### src/rtl/pc_fetch_unit.sv
// Purpose : architectural fetch PC, instruction-fetch request and redirect handling (branch/JAL/JALR),
// Latency : redirect applied on advance appears on pc one cycle later; a buffered redirect one cycle after advance resumes.
// Backpressure: imem_ready low or stall high holds pc; a redirect arriving then is buffered (one entry, oldest wins).
//
// Ports:
//   clk, rst             - clock; synchronous active-high reset
//   br_pc, br_offset     - branch/JAL instruction PC and pre-shifted offset (target = br_pc + br_offset)
//   br_taken             - branch taken or JAL this cycle
//   jalr_target, jalr_sel- rs1+imm from the ALU (bit 0 cleared here) and its redirect strobe
//   halt, resume         - enter / leave the halted state (ECALL/EBREAK)
//   stall, imem_ready    - pipeline hazard hold and instruction-memory accept
//   pc, pc_plus4         - registered fetch address and its combinational successor
//   fetch_req            - fetch of pc requested (FETCH state only)
//   halted, misaligned   - in HALT / in TRAP
//   bad_addr             - redirect target that caused the trap
//   fetch_count          - number of accepted fetches, wraps modulo 2^N
module pc_fetch_unit #(
    parameter int           N        = 32,
    parameter logic [N-1:0] RESET_PC = '0
) (
    input  logic         clk,
    input  logic         rst,
    input  logic [N-1:0] br_pc,
    input  logic [N-1:0] br_offset,
    input  logic         br_taken,
    input  logic [N-1:0] jalr_target,
    input  logic         jalr_sel,
    input  logic         halt,
    input  logic         resume,
    input  logic         stall,
    input  logic         imem_ready,
    output logic [N-1:0] pc,
    output logic [N-1:0] pc_plus4,
    output logic         fetch_req,
    output logic         halted,
    output logic         misaligned,
    output logic [N-1:0] bad_addr,
    output logic [N-1:0] fetch_count
);

    typedef enum logic [1:0] {
        S_BOOT  = 2'd0,
        S_FETCH = 2'd1,
        S_HALT  = 2'd2,
        S_TRAP  = 2'd3
    } state_t;

    state_t       state;
    state_t       state_nxt;

    // Single-entry buffer for a redirect that could not be applied immediately.
    logic         pend_valid;
    logic [N-1:0] pend_target;

    // ------------------------------------------------------------------
    // Target computation
    // ------------------------------------------------------------------
    logic [N-1:0] br_target;
    logic [N-1:0] jalr_clean;
    logic [N-1:0] redir_target;
    logic         redir;
    logic         redir_misaligned;

    assign br_target        = br_pc + br_offset;          // wraps modulo 2^N
    assign jalr_clean       = jalr_target & ~N'(1);       // JALR ignores bit 0
    assign redir            = jalr_sel | br_taken;
    assign redir_target     = jalr_sel ? jalr_clean : br_target;
    assign redir_misaligned = (redir_target[1:0] != 2'b00);

    assign pc_plus4 = pc + N'(4);

    // ------------------------------------------------------------------
    // Fetch-cycle qualifiers
    // ------------------------------------------------------------------
    logic in_fetch;
    logic advance;
    logic take_pend;    // advance consumes the buffered redirect
    logic take_redir;   // advance applies a fresh redirect
    logic latch_redir;  // fresh redirect seen while not advancing
    logic trap_now;

    assign in_fetch    = (state == S_FETCH);
    assign advance     = in_fetch & imem_ready & ~stall;
    assign take_pend   = advance & pend_valid;
    // While a redirect is buffered it belongs to an older instruction, so any
    // newer redirect is dropped, whether or not the pipeline advances.
    assign take_redir  = advance & ~pend_valid & redir;
    assign latch_redir = in_fetch & ~advance & ~pend_valid & redir;
    // Alignment is checked when the target is first seen, so a buffered
    // target is always aligned by construction.
    assign trap_now    = (take_redir | latch_redir) & redir_misaligned;

    // ------------------------------------------------------------------
    // FSM: state register
    // ------------------------------------------------------------------
    always_ff @(posedge clk) begin
        if (rst) begin
            state <= S_BOOT;
        end else begin
            state <= state_nxt;
        end
    end

    // ------------------------------------------------------------------
    // FSM: next-state logic
    // ------------------------------------------------------------------
    always_comb begin
        state_nxt = state;
        unique case (state)
            S_BOOT: begin
                state_nxt = S_FETCH;
            end
            S_FETCH: begin
                // A trap outranks halt: the faulting target must be reported.
                if (trap_now) begin
                    state_nxt = S_TRAP;
                end else if (halt) begin
                    state_nxt = S_HALT;
                end
            end
            S_HALT: begin
                if (resume) begin
                    state_nxt = S_FETCH;
                end
            end
            S_TRAP: begin
                state_nxt = S_TRAP;
            end
            default: begin
                state_nxt = S_BOOT;
            end
        endcase
    end

    // ------------------------------------------------------------------
    // FSM: outputs (decoded from the state register, so they only change
    // on the clock edge)
    // ------------------------------------------------------------------
    always_comb begin
        fetch_req  = 1'b0;
        halted     = 1'b0;
        misaligned = 1'b0;
        unique case (state)
            S_FETCH: fetch_req  = 1'b1;
            S_HALT:  halted     = 1'b1;
            S_TRAP:  misaligned = 1'b1;
            default: ;
        endcase
    end

    // ------------------------------------------------------------------
    // PC, redirect buffer, trap address and fetch counter
    // ------------------------------------------------------------------
    always_ff @(posedge clk) begin
        if (rst) begin
            pc          <= RESET_PC;
            pend_valid  <= 1'b0;
            pend_target <= '0;
            bad_addr    <= '0;
            fetch_count <= '0;
        end else begin
            if (advance) begin
                fetch_count <= fetch_count + N'(1);
            end

            // Next-PC selection on advance; pc is still updated when halt is
            // raised in the same cycle so that it becomes the resume point.
            if (take_pend) begin
                pc         <= pend_target;
                pend_valid <= 1'b0;
            end else if (take_redir) begin
                if (!redir_misaligned) begin
                    pc <= redir_target;
                end
            end else if (advance) begin
                pc <= pc_plus4;
            end

            if (latch_redir && !redir_misaligned) begin
                pend_valid  <= 1'b1;
                pend_target <= redir_target;
            end

            if (trap_now) begin
                bad_addr <= redir_target;
            end
        end
    end

endmodule

### config.mk
export PLATFORM = asap7
export DESIGN_NAME = pc_fetch_unit
export DESIGN_NICKNAME = d
export VERILOG_FILES = /design/src/rtl/pc_fetch_unit.sv
export SDC_FILE = /design/constraint.sdc
export NUM_CORES = 1
export LEC_CHECK = 0
export BUFFER_PORTS_ARGS = -buffer_cell BUFx2_ASAP7_75t_R
export CAP_MARGIN = 5
export CORE_ASPECT_RATIO = 0.75
export CORE_MARGIN = 2
export CORE_UTILIZATION = 40
export CORNER = TC
export DETAILED_ROUTE_END_ITERATION = 7
export PLACE_DENSITY = 0.67
export RECOVER_POWER = 25
export SLEW_MARGIN = 40
export SYNTH_ARGS = -nofsm -noshare
export SYNTH_HDL_FRONTEND = slang
export SYNTH_SLANG_ARGS = --single-unit
### constraint.sdc
# times in ps, capacitances in fF
create_clock -name clk -period 610 [get_ports clk]
set_input_delay 122 -clock clk [delete_from_list [all_inputs] [get_ports clk]]
set_output_delay 122 -clock clk [all_outputs]
set_load 1 [all_outputs]
==> results of run 1 <==
## worst reg2reg max path, stage delays in order (launching register included)
cell and delay [ps]:
DFFHQNx1 66, OR2x2 32, OR5x1 53, OR5x1 65, OR5x1 66, OR5x1 75
OR5x1 59, XNOR2x2 32, AND2x2 19
## cell type report
class	instances	area, um2	share of cell area
Clock buffer	25	7.100	0.04234
Clock inverter	7	0.6415	0.003825
Inverter	155	6.780	0.04043
Multi-Input combinational cell	828	91.94	0.5483
Sequential cell	131	38.20	0.2278
Tap cell	118	3.441	0.02052
Timing Repair Buffer	261	19.60	0.1168
## cells by family (layout without fill, tap and decap cells)
logic type                 after synthesis  in the layout  share of synthesized area
AOI/OAI and AO/OA                      322            322                     0.2759
and+or+nand+nor                        395            395                     0.2532
DFF                                    131            131                     0.2708
xor gates and xnor gates                90             90                     0.1024
buffers and inverters                  212            448                    0.07761
adders and majority gates               21             21                    0.02005
## sequential cells by signal, summed over array words and instances, names as in the netlist
| signal | count |
|---|---|
| bad_addr | 32 |
| fetch_count | 32 |
| pc | 32 |
| pend_target | 32 |
| pend_valid | 1 |
| state | 2 |
## stage by stage
stage	hold WS [ps]	std cells	area [um2]	worst slack, ps	total power [W]
CTS	54.05	1516	167.0	1.331	0.0008749
global placement	57.08	1481	159.0	65.34	0.0004997
detailed placement	57.23	1481	159.0	62.00	0.0005003
global route	55.66	1525	167.7	3.171	0.0008940
floorplan	55.39	1171	141.1	93.26	0.0004473
finish	53.01	1525	167.7	12.86	0.0008722
## synth_stat cells (all sizes together), types with 2 or more instances
| master | n | area (um2) |
|---|---|---|
| AOI211 | 21 | 3.674 |
| OAI21 | 37 | 4.316 |
| OA21 | 43 | 4.389 |
| OR5 | 13 | 1.516 |
| MAJ | 20 | 2.624 |
| OR2 | 35 | 3.062 |
| AO222 | 2 | 0.3499 |
| AND2 | 88 | 7.698 |
| AO21 | 81 | 7.086 |
| AO211 | 4 | 0.9331 |
| BUF | 57 | 4.170 |
| OA22 | 2 | 0.2916 |
| AOI21 | 7 | 0.8165 |
| OR4 | 14 | 1.429 |
| NAND2 | 74 | 6.474 |
| AO31 | 8 | 1.866 |
| DFFHQN | 131 | 38.20 |
| AND4 | 28 | 2.858 |
| AND3 | 47 | 4.112 |
| XNOR2 | 53 | 8.515 |
| AO22 | 4 | 0.5249 |
| INV | 155 | 6.780 |
| OR3 | 68 | 5.949 |
| OA211 | 63 | 7.348 |
| AO221 | 30 | 4.374 |
| XOR2 | 37 | 5.934 |
| NOR2 | 25 | 2.187 |
| AOI221 | 3 | 0.6124 |
| AOI22 | 4 | 0.5832 |
| AO32 | 10 | 1.166 |
## power by group
group / internal, W / switching, W / leakage, nW / total [W]
logic: 0.000100 / 0.000110 / 120 / 0.000210
clock network: 0.000251 / 0.000126 / 11.9 / 0.000378
registers: 0.000277 / 0.00000757 / 28.9 / 0.000284
## layer usage
layer / GRT usage / up-vias
M1: - / 4542
M2: 0.2087 / 6328
M3: 0.1542 / 745
M4: 0.04614 / 188
M5: 0.03294 / 0
M6: 0 / 0
M7: 0 / -
## path summary, 6_finish.rpt
kind | startpoint | endpoint | depth (start not counted)
max | pc[6] | pc_plus4[31] | 7
min | pend_target[0] | pc[0] | 1
max reg2reg | fetch_count[1] | fetch_count[31] | 8
min reg2reg | pend_target[0] | pc[0] | 1
## repair_timing
action / CTS / global route
resized for setup: 1 / 0
setup buffers: 3 / 9
setup endpoints to repair: 5 / 3
hold buffers: 0 / 0
pin swaps: 2 / 3
==> qor.csv, run 1 <==
metric,value,unit
slew_violations,0,
grt_max_degree,54,
wl_m4,505,um
dp_hpwl,3.289,mm
wl_m3,1.683,mm
cap_violations,0,
final-hold-violation-count,0,
layout.nets,1499,
final_common_cell,BUFx2,
crit_chain,OR5x1 -> OR5x2 -> OR4x1 -> OR5x1 -> OR4x1 -> XNOR2x1 -> BUFx2,
diodes,0,
start_util,0.4100,
vias,11800,
powerDensity,5201,nW/um2
core_area,344.1,um2
crit_type,register to output pin,
htree_levels,4,
final_cell_mix,"BUFx2, INVx1, DFFHQNx1",
m2_length,1.612,mm
dr.pass1.iters,5,
fill_cells,1836,
routed.top_layer,M5,
r2r_slack,129,ps
first_iter_violations,332,
async_flop_share,0,
dieHeight,20.26,um
cp_top_family,simple AND/OR/NAND/NOR gates,
wirelength,4.062,mm
fp-row-count,59,
drive_gt1_frac,0.4620,
rsz0062_at_grt,false,
drtAntennaViolNets,0,
cts_tree,built,
crit_fanout,5,
ir_drop,2.654,mV
status,"complete, no violations",
cts_num_sinks,131,
syn_nets,1276,
maxSlewHeadroom,0.3524,
avgViaCountPerCell,7.740,
yosysSeqAreaShare,0.2708,
globalplace.congestion,0.5936,
yosys_register_bits,131,
cp-end-kind,output pin,
cts_buffers,17,
ys_warn_count,1,
clk_pin_slew,12,ps
clockBufferDepth,2,
fin_crit,597.1,ps
finalSetupViolations,0,
die_area,520.5,um2
grt_pass1_wl,5.898,mm
detail_route.wl_per_cell,2.664,um
synthesis.area,141.1,um2
postSynthCellCount,1171,
worstMarginPinSlew,207.2,ps
area_growth,18.87,%
setup_tns,0,ps
syn_area_per_cell,0.1205,um2
timing.fmax,1675,MHz
clock_latency,80,ps
cp.arrival,475,ps
path_buf_inv,1,
ios,235,
hold_path_class,register to register,
io_buffers,233,
cp_slowest_stage_delay,70,ps
grt_pass1_vias,10210,
die_w,25.69,um
fin_crit_sh,0.9789,
synth_cell_types,39,
grt_usage,0.08962,
final.setup_skew,7.274,ps
drc,0,
worstPathRequired,488,ps
grt_overflow,0,
synthFlopType,DFFHQNx1,
leakagePower,161.0,nW
critPathSlowestCell,OR5x2,
finalCoreUtilization,0.4874,
worstSetupStartpointType,register,
root_buffer,BUFx8,
Power figures use the tool's default switching activity.
==> run 2: changes to the inputs <==
CORE_UTILIZATION = 55   (was 40)
MAX_ROUTING_LAYER = M5   (was not set)
PLACE_DENSITY = 0.85   (was 0.67)
SETUP_SLACK_MARGIN = 50.0   (was not set)
==> run 2 against run 1 <==
Clock-buffer cell count is 2 higher. Critical path depth unchanged. Utilization grew 18 points. Combinational power about the same. Largest power group unchanged. Highest routed layer unchanged.
==> qor.csv, run 2 (synthesis gave the netlist of run 1 again) <==
metric,value,unit,change
final_cell_mix,"BUFx2, INVx1, DFFHQNx1",,unchanged
final-hold-violation-count,0,,unchanged
area_growth,18.42,%,was 18.87%
worstMarginPinSlew,171.5,ps,was 207.2 ps
fin_crit,585.0,ps,was 597.1 ps
fp-row-count,50,,was 59
clock_latency,85,ps,was 80 ps
place_area,157.9,um2,was 159.0 um2
hp-start,pend_target[0],,unchanged
first_iter_violations,378,,was 332
clockBufferDepth,2,,unchanged
powerDensity,4972,nW/um2,was 5201 nW/um2
ios,235,,unchanged
dr.pass1.iters,4,,was 5
timing.fmax,1709,MHz,was 1675 MHz
cts_hold_buf,0,,unchanged
r2r_slack,130,ps,was 129 ps
start_util,0.5675,,was 0.4100
final_area,167.1,um2,was 167.7 um2
worstRegToRegCells,8,,unchanged
r2r_start,fetch_count[1],,unchanged
crit_fanout,4,,was 5
htree_levels,4,,unchanged
finalCoreUtilization,0.6720,,was 0.4874
avgViaCountPerCell,8.073,,was 7.740
hold_slack,54.26,ps,was 53.01 ps
finalSetupViolations,0,,unchanged
fin_crit_sh,0.9591,,was 0.9789
globalplace.congestion,0.6616,,was 0.5936
detail_route.wl_per_cell,2.579,um,was 2.664 um
root_buffer,BUFx4,,was BUFx8
die_w,22.49,um,was 25.69 um
final_common_cell,BUFx2,,unchanged
hold_depth,1,,unchanged
cp-end-kind,output pin,,unchanged
cts_num_sinks,131,,unchanged
critPathSlowestCell,OR5x1,,was OR5x2
fill_cells,1286,,was 1836
dieHeight,17.87,um,was 20.26 um
worstPathRequired,488,ps,about the same
grt_pass1_wl,5.750,mm,was 5.898 mm
setup_tns,0,ps,unchanged
r2r_end,fetch_count[31],,unchanged
dp_hpwl,3.084,mm,was 3.289 mm
grt_usage,0.1456,,was 0.08962
cts_buffers,17,,unchanged
final.setup_skew,5.398,ps,was 7.274 ps
whs_endpoint,pc[0],,unchanged
wirelength,3.899,mm,was 4.062 mm
cp_top_family,simple AND/OR/NAND/NOR gates,,unchanged
slew_violations,0,,unchanged
hold_path_class,register to register,,unchanged
maxSlewHeadroom,0.4640,,was 0.3524
grt_overflow,0,,unchanged
rsz0062_at_grt,true,,was false
worstSetupStartpointType,register,,unchanged
drive_gt1_frac,0.4646,,was 0.4620
cts_tree,built,,unchanged
vias,12210,,was 11800
crit_chain,OR3x1 -> OR5x1 -> OR4x1 -> OR5x1 -> OR4x1 -> XNOR2x1 -> BUFx3,,was OR5x1 -> OR5x2 -> OR4x1 -> OR5x1 -> OR4x1 -> XNOR2x1 -> BUFx2
diodes,0,,unchanged
crit_type,register to output pin,,unchanged
grt_max_degree,54,,unchanged
io_buffers,233,,unchanged
cap_violations,0,,unchanged
die_area,402.0,um2,was 520.5 um2
clk_pin_slew,16,ps,was 12 ps
ir_drop,2.768,mV,was 2.654 mV
leakagePower,161.8,nW,was 161.0 nW
drtAntennaViolNets,0,,unchanged
cp_slowest_stage_delay,61,ps,was 70 ps
layout.nets,1505,,was 1499
path_buf_inv,1,,unchanged
status,"complete, no violations",,unchanged
core_area,248.6,um2,was 344.1 um2
cp.arrival,463,ps,was 475 ps
drc,0,,unchanged
grt_pass1_vias,10550,,was 10210
-- run 2: cell types whose count changed in the layout (fill, tap and decap cells not counted), sizes merged --
cell and delta:
BUF +8, INV -3
-- run 2: layer usage --
| layer | vias up | global-route usage | wire [um] |
|---|---|---|---|
| M2 | 6399 | 0.2621 | 1383 |
| M7 | - | - | 0 |
| M4 | 181 | 0.05122 | 611 |
| M3 | 1074 | 0.1983 | 1679 |
| M5 | 0 | 0.03757 | 224 |
| M6 | 0 | - | 0 |
| M1 | 4553 | - | - |
-- run 2: worst max-delay path by stage --
stage / start / endpoint / depth (start not counted) / slack (ps)
floorplan: imem_ready / fetch_count[31] / 9 / 93
detailed placement: br_pc[0] / pc[28] / 10 / 52
CTS: pc[6] / pc_plus4[31] / 7 / 28
finish: pc[13] / pc_plus4[31] / 7 / 25
global route: pc[6] / pc_plus4[31] / 7 / 17
global placement: br_pc[0] / pc[28] / 10 / 60
-- run 2: cell type report --
| cell class | count | area (um2) | area share |
|---|---|---|---|
| Multi-Input combinational cell | 828 | 91.96 | 0.5504 |
| Sequential cell | 131 | 38.20 | 0.2287 |
| Timing Repair Buffer | 267 | 20.44 | 0.1224 |
| Inverter | 155 | 6.780 | 0.04058 |
| Clock buffer | 27 | 6.357 | 0.03805 |
| Tap cell | 100 | 2.916 | 0.01746 |
| Clock inverter | 4 | 0.4082 | 0.002444 |
-- run 2: through the flow --
stage                     power [W]  cells  setup slack, ps
final                     0.0008307   1512            24.95
after global routing      0.0008484   1512            16.54
after CTS                 0.0008284   1504            27.88
after detailed placement  0.0004973   1459            51.54
after global placement    0.0004955   1459            59.65
after floorplan           0.0004473   1171            93.26
-- run 2: report_power, final --
part           total (W)  internal [W]  switching (W)
sequential      0.000283      0.000275     0.00000763
clock           0.000337      0.000225       0.000112
combinational   0.000210      0.000101       0.000109
total           0.000831      0.000601       0.000229
-- run 2: worst reg2reg max path, stage delays in order, from the launching register on --
cell	delay, ps
DFFHQNx1	66
OR2x2	32
OR5x1	51
OR5x1	64
OR5x1	65
OR5x1	76
OR5x1	61
XNOR2x2	32
AND2x2	19
-- run 2: timing repair --
item	4_1_cts	5_1_grt
setup buffers	14	6
pin swaps	12	12
setup endpoints to repair	14	12
hold endpoints to repair	0	0
resized for setup	6	11
==> run 3: changes to the inputs <==
SKIP_LAST_GASP = 1   (was not set)
clock period = 650 ps   (was 610 ps; I/O delays follow)
==> run 3 against run 2 <==
Critical path depth unchanged. Clock power decreased by 18%. Clock skew about the same. First-iteration DRC count decreased by 9.8%. Combinational power decreased by 7%. Sequential power decreased by 6%.
==> qor.csv, run 3 (synthesis gave the netlist of run 1 again) <==
metric,value,unit,change
status,"complete, no violations",,unchanged
setup_tns,0,ps,unchanged
finalSetupViolations,0,,unchanged
vias,11930,,was 12210
ir_drop,1.887,mV,was 2.768 mV
cts_tree,built,,unchanged
fp-row-count,50,,unchanged
clock_latency,86,ps,was 85 ps
htree_levels,4,,unchanged
dp.cells,1457,,was 1459
first_iter_violations,341,,was 378
area_growth,16.73,%,was 18.42%
place_ws,82.65,ps,was 51.54 ps
clk_pin_slew,15,ps,was 16 ps
dr.pass1.iters,4,,unchanged
wirelength,3.860,mm,was 3.899 mm
grt_pass1_vias,10610,,was 10550
crit_type,register to output pin,,unchanged
final_common_cell,BUFx2,,unchanged
grt_max_degree,69,,was 54
detail_route.wl_per_cell,2.575,um,was 2.579 um
layout.cells.non_filler,1499,,was 1512
drtAntennaViolNets,0,,unchanged
core_area,248.6,um2,unchanged
crit_chain,OR5x1 -> OR5x2 -> OR4x1 -> OR5x1 -> OR4x1 -> XNOR2x1 -> BUFx3,,was OR3x1 -> OR5x1 -> OR4x1 -> OR5x1 -> OR4x1 -> XNOR2x1 -> BUFx3
clockBufferDepth,2,,unchanged
dp_hpwl,3.092,mm,was 3.084 mm
critPathSlowestCell,OR5x1,,unchanged
grt_pass1_wl,5.742,mm,was 5.750 mm
layout.nets,1491,,was 1505
final_cell_mix,"BUFx2, INVx1, DFFHQNx1",,unchanged
start_util,0.5675,,unchanged
cts_num_sinks,131,,unchanged
fin_crit,601.3,ps,
maxSlewHeadroom,0.1816,,was 0.4640
globalplace.congestion,0.6675,,was 0.6616
final-hold-violation-count,0,,unchanged
final.setup_skew,5.426,ps,was 5.398 ps
cp_slowest_stage_delay,67,ps,was 61 ps
worstMarginPinSlew,261.9,ps,was 171.5 ps
die_w,22.49,um,unchanged
diodes,0,,unchanged
grt_usage,0.1443,,was 0.1456
die_area,402.0,um2,unchanged
powerDensity,4474,nW/um2,was 4972 nW/um2
final_area,164.7,um2,was 167.1 um2
drc,0,,unchanged
cts_hold_buf,0,,unchanged
rsz0062_at_grt,true,,unchanged
hold_path_class,register to register,,unchanged
cap_violations,0,,unchanged
worstSetupStartpointType,register,,unchanged
grt_overflow,0,,unchanged
slew_violations,0,,unchanged
avgViaCountPerCell,7.955,,was 8.073
fin_ws,48.74,ps,was 24.95 ps
place_area,157.8,um2,was 157.9 um2
cp.arrival,471,ps,was 463 ps
leakagePower,156.2,nW,was 161.8 nW
cp-end-kind,output pin,,unchanged
fill_cells,1345,,was 1286
worstPathRequired,520,ps,was 488 ps
dieHeight,17.87,um,unchanged
fin_crit_sh,0.9250,,
ios,235,,unchanged
root_buffer,BUFx4,,unchanged
timing.fmax,1663,MHz,
cts_buffers,17,,unchanged
drive_gt1_frac,0.4596,,was 0.4646
finalCoreUtilization,0.6625,,was 0.6720
io_buffers,233,,unchanged
crit_fanout,5,,was 4
run 3: cell count changes in the layout (fill, tap and decap cells not counted), sizes merged:
| cell | delta |
|---|---|
| BUF | -19 |
| INV | +5 |
| CKINVDC | +1 |
run 3: routing by layer:
layer  part of all wire  GRT usage  wire length, um
M3                 0.43     0.2026             1661
M6                    0          -                0
M4                 0.16    0.04873              620
M2                 0.35     0.2532             1356
M5                0.057    0.03926              221
M7                    0          -                0
run 3: path summary, 6_finish.rpt:
path | depth (start not counted) | slack [ps] | to | from
max | 7 | 49 | pc_plus4[31] | pc[4]
min | 1 | 62 | pc[0] | pend_target[0]
max reg2reg | 8 | 143 | fetch_count[31] | fetch_count[1]
min reg2reg | 1 | 62 | pc[0] | pend_target[0]
run 3: cell type report:
type | instances | area (um2) | share of cell area
clock inverters | 10 | 1.181 | 0.007171
well taps | 100 | 2.916 | 0.01771
flip-flops and latches | 131 | 38.20 | 0.2320
clock buffers | 22 | 4.855 | 0.02948
repair buffers | 253 | 18.79 | 0.1141
multi-input cells | 828 | 91.96 | 0.5584
inverters | 155 | 6.780 | 0.04117
run 3: worst max-delay path, delay by kind of cell (launching register included):
| family | cells | cell delay, ps |
|---|---|---|
| and+or+nand+nor | 5 | 276 |
| DFF | 1 | 60 |
| xor gates and xnor gates | 1 | 27 |
| buffers and inverters | 1 | 21 |
run 3: metrics by stage:
stage,power (W),hold WS (ps)
after floorplan,0.0004198,55.39
after global placement,0.0004647,57.27
after detailed placement,0.0004665,58.03
after CTS,0.0007365,61.45
after global routing,0.0007535,64.66
final,0.0007368,61.89
run 3: what timing repair did:
| item | CTS | global route |
|---|---|---|
| setup buffers | 8 | 2 |
| resized for setup | 3 | 0 |
| pin swaps | 6 | 4 |
| endpoints found under the setup margin | 8 | 3 |
run 3: report_power, final:
part | switching (W) | leakage [nW] | total (W) | internal, W
logic | 0.000102 | 119 | 0.000195 | 0.0000935
registers | 0.00000718 | 28.9 | 0.000266 | 0.000258
clock network | 0.000110 | 8.57 | 0.000276 | 0.000166
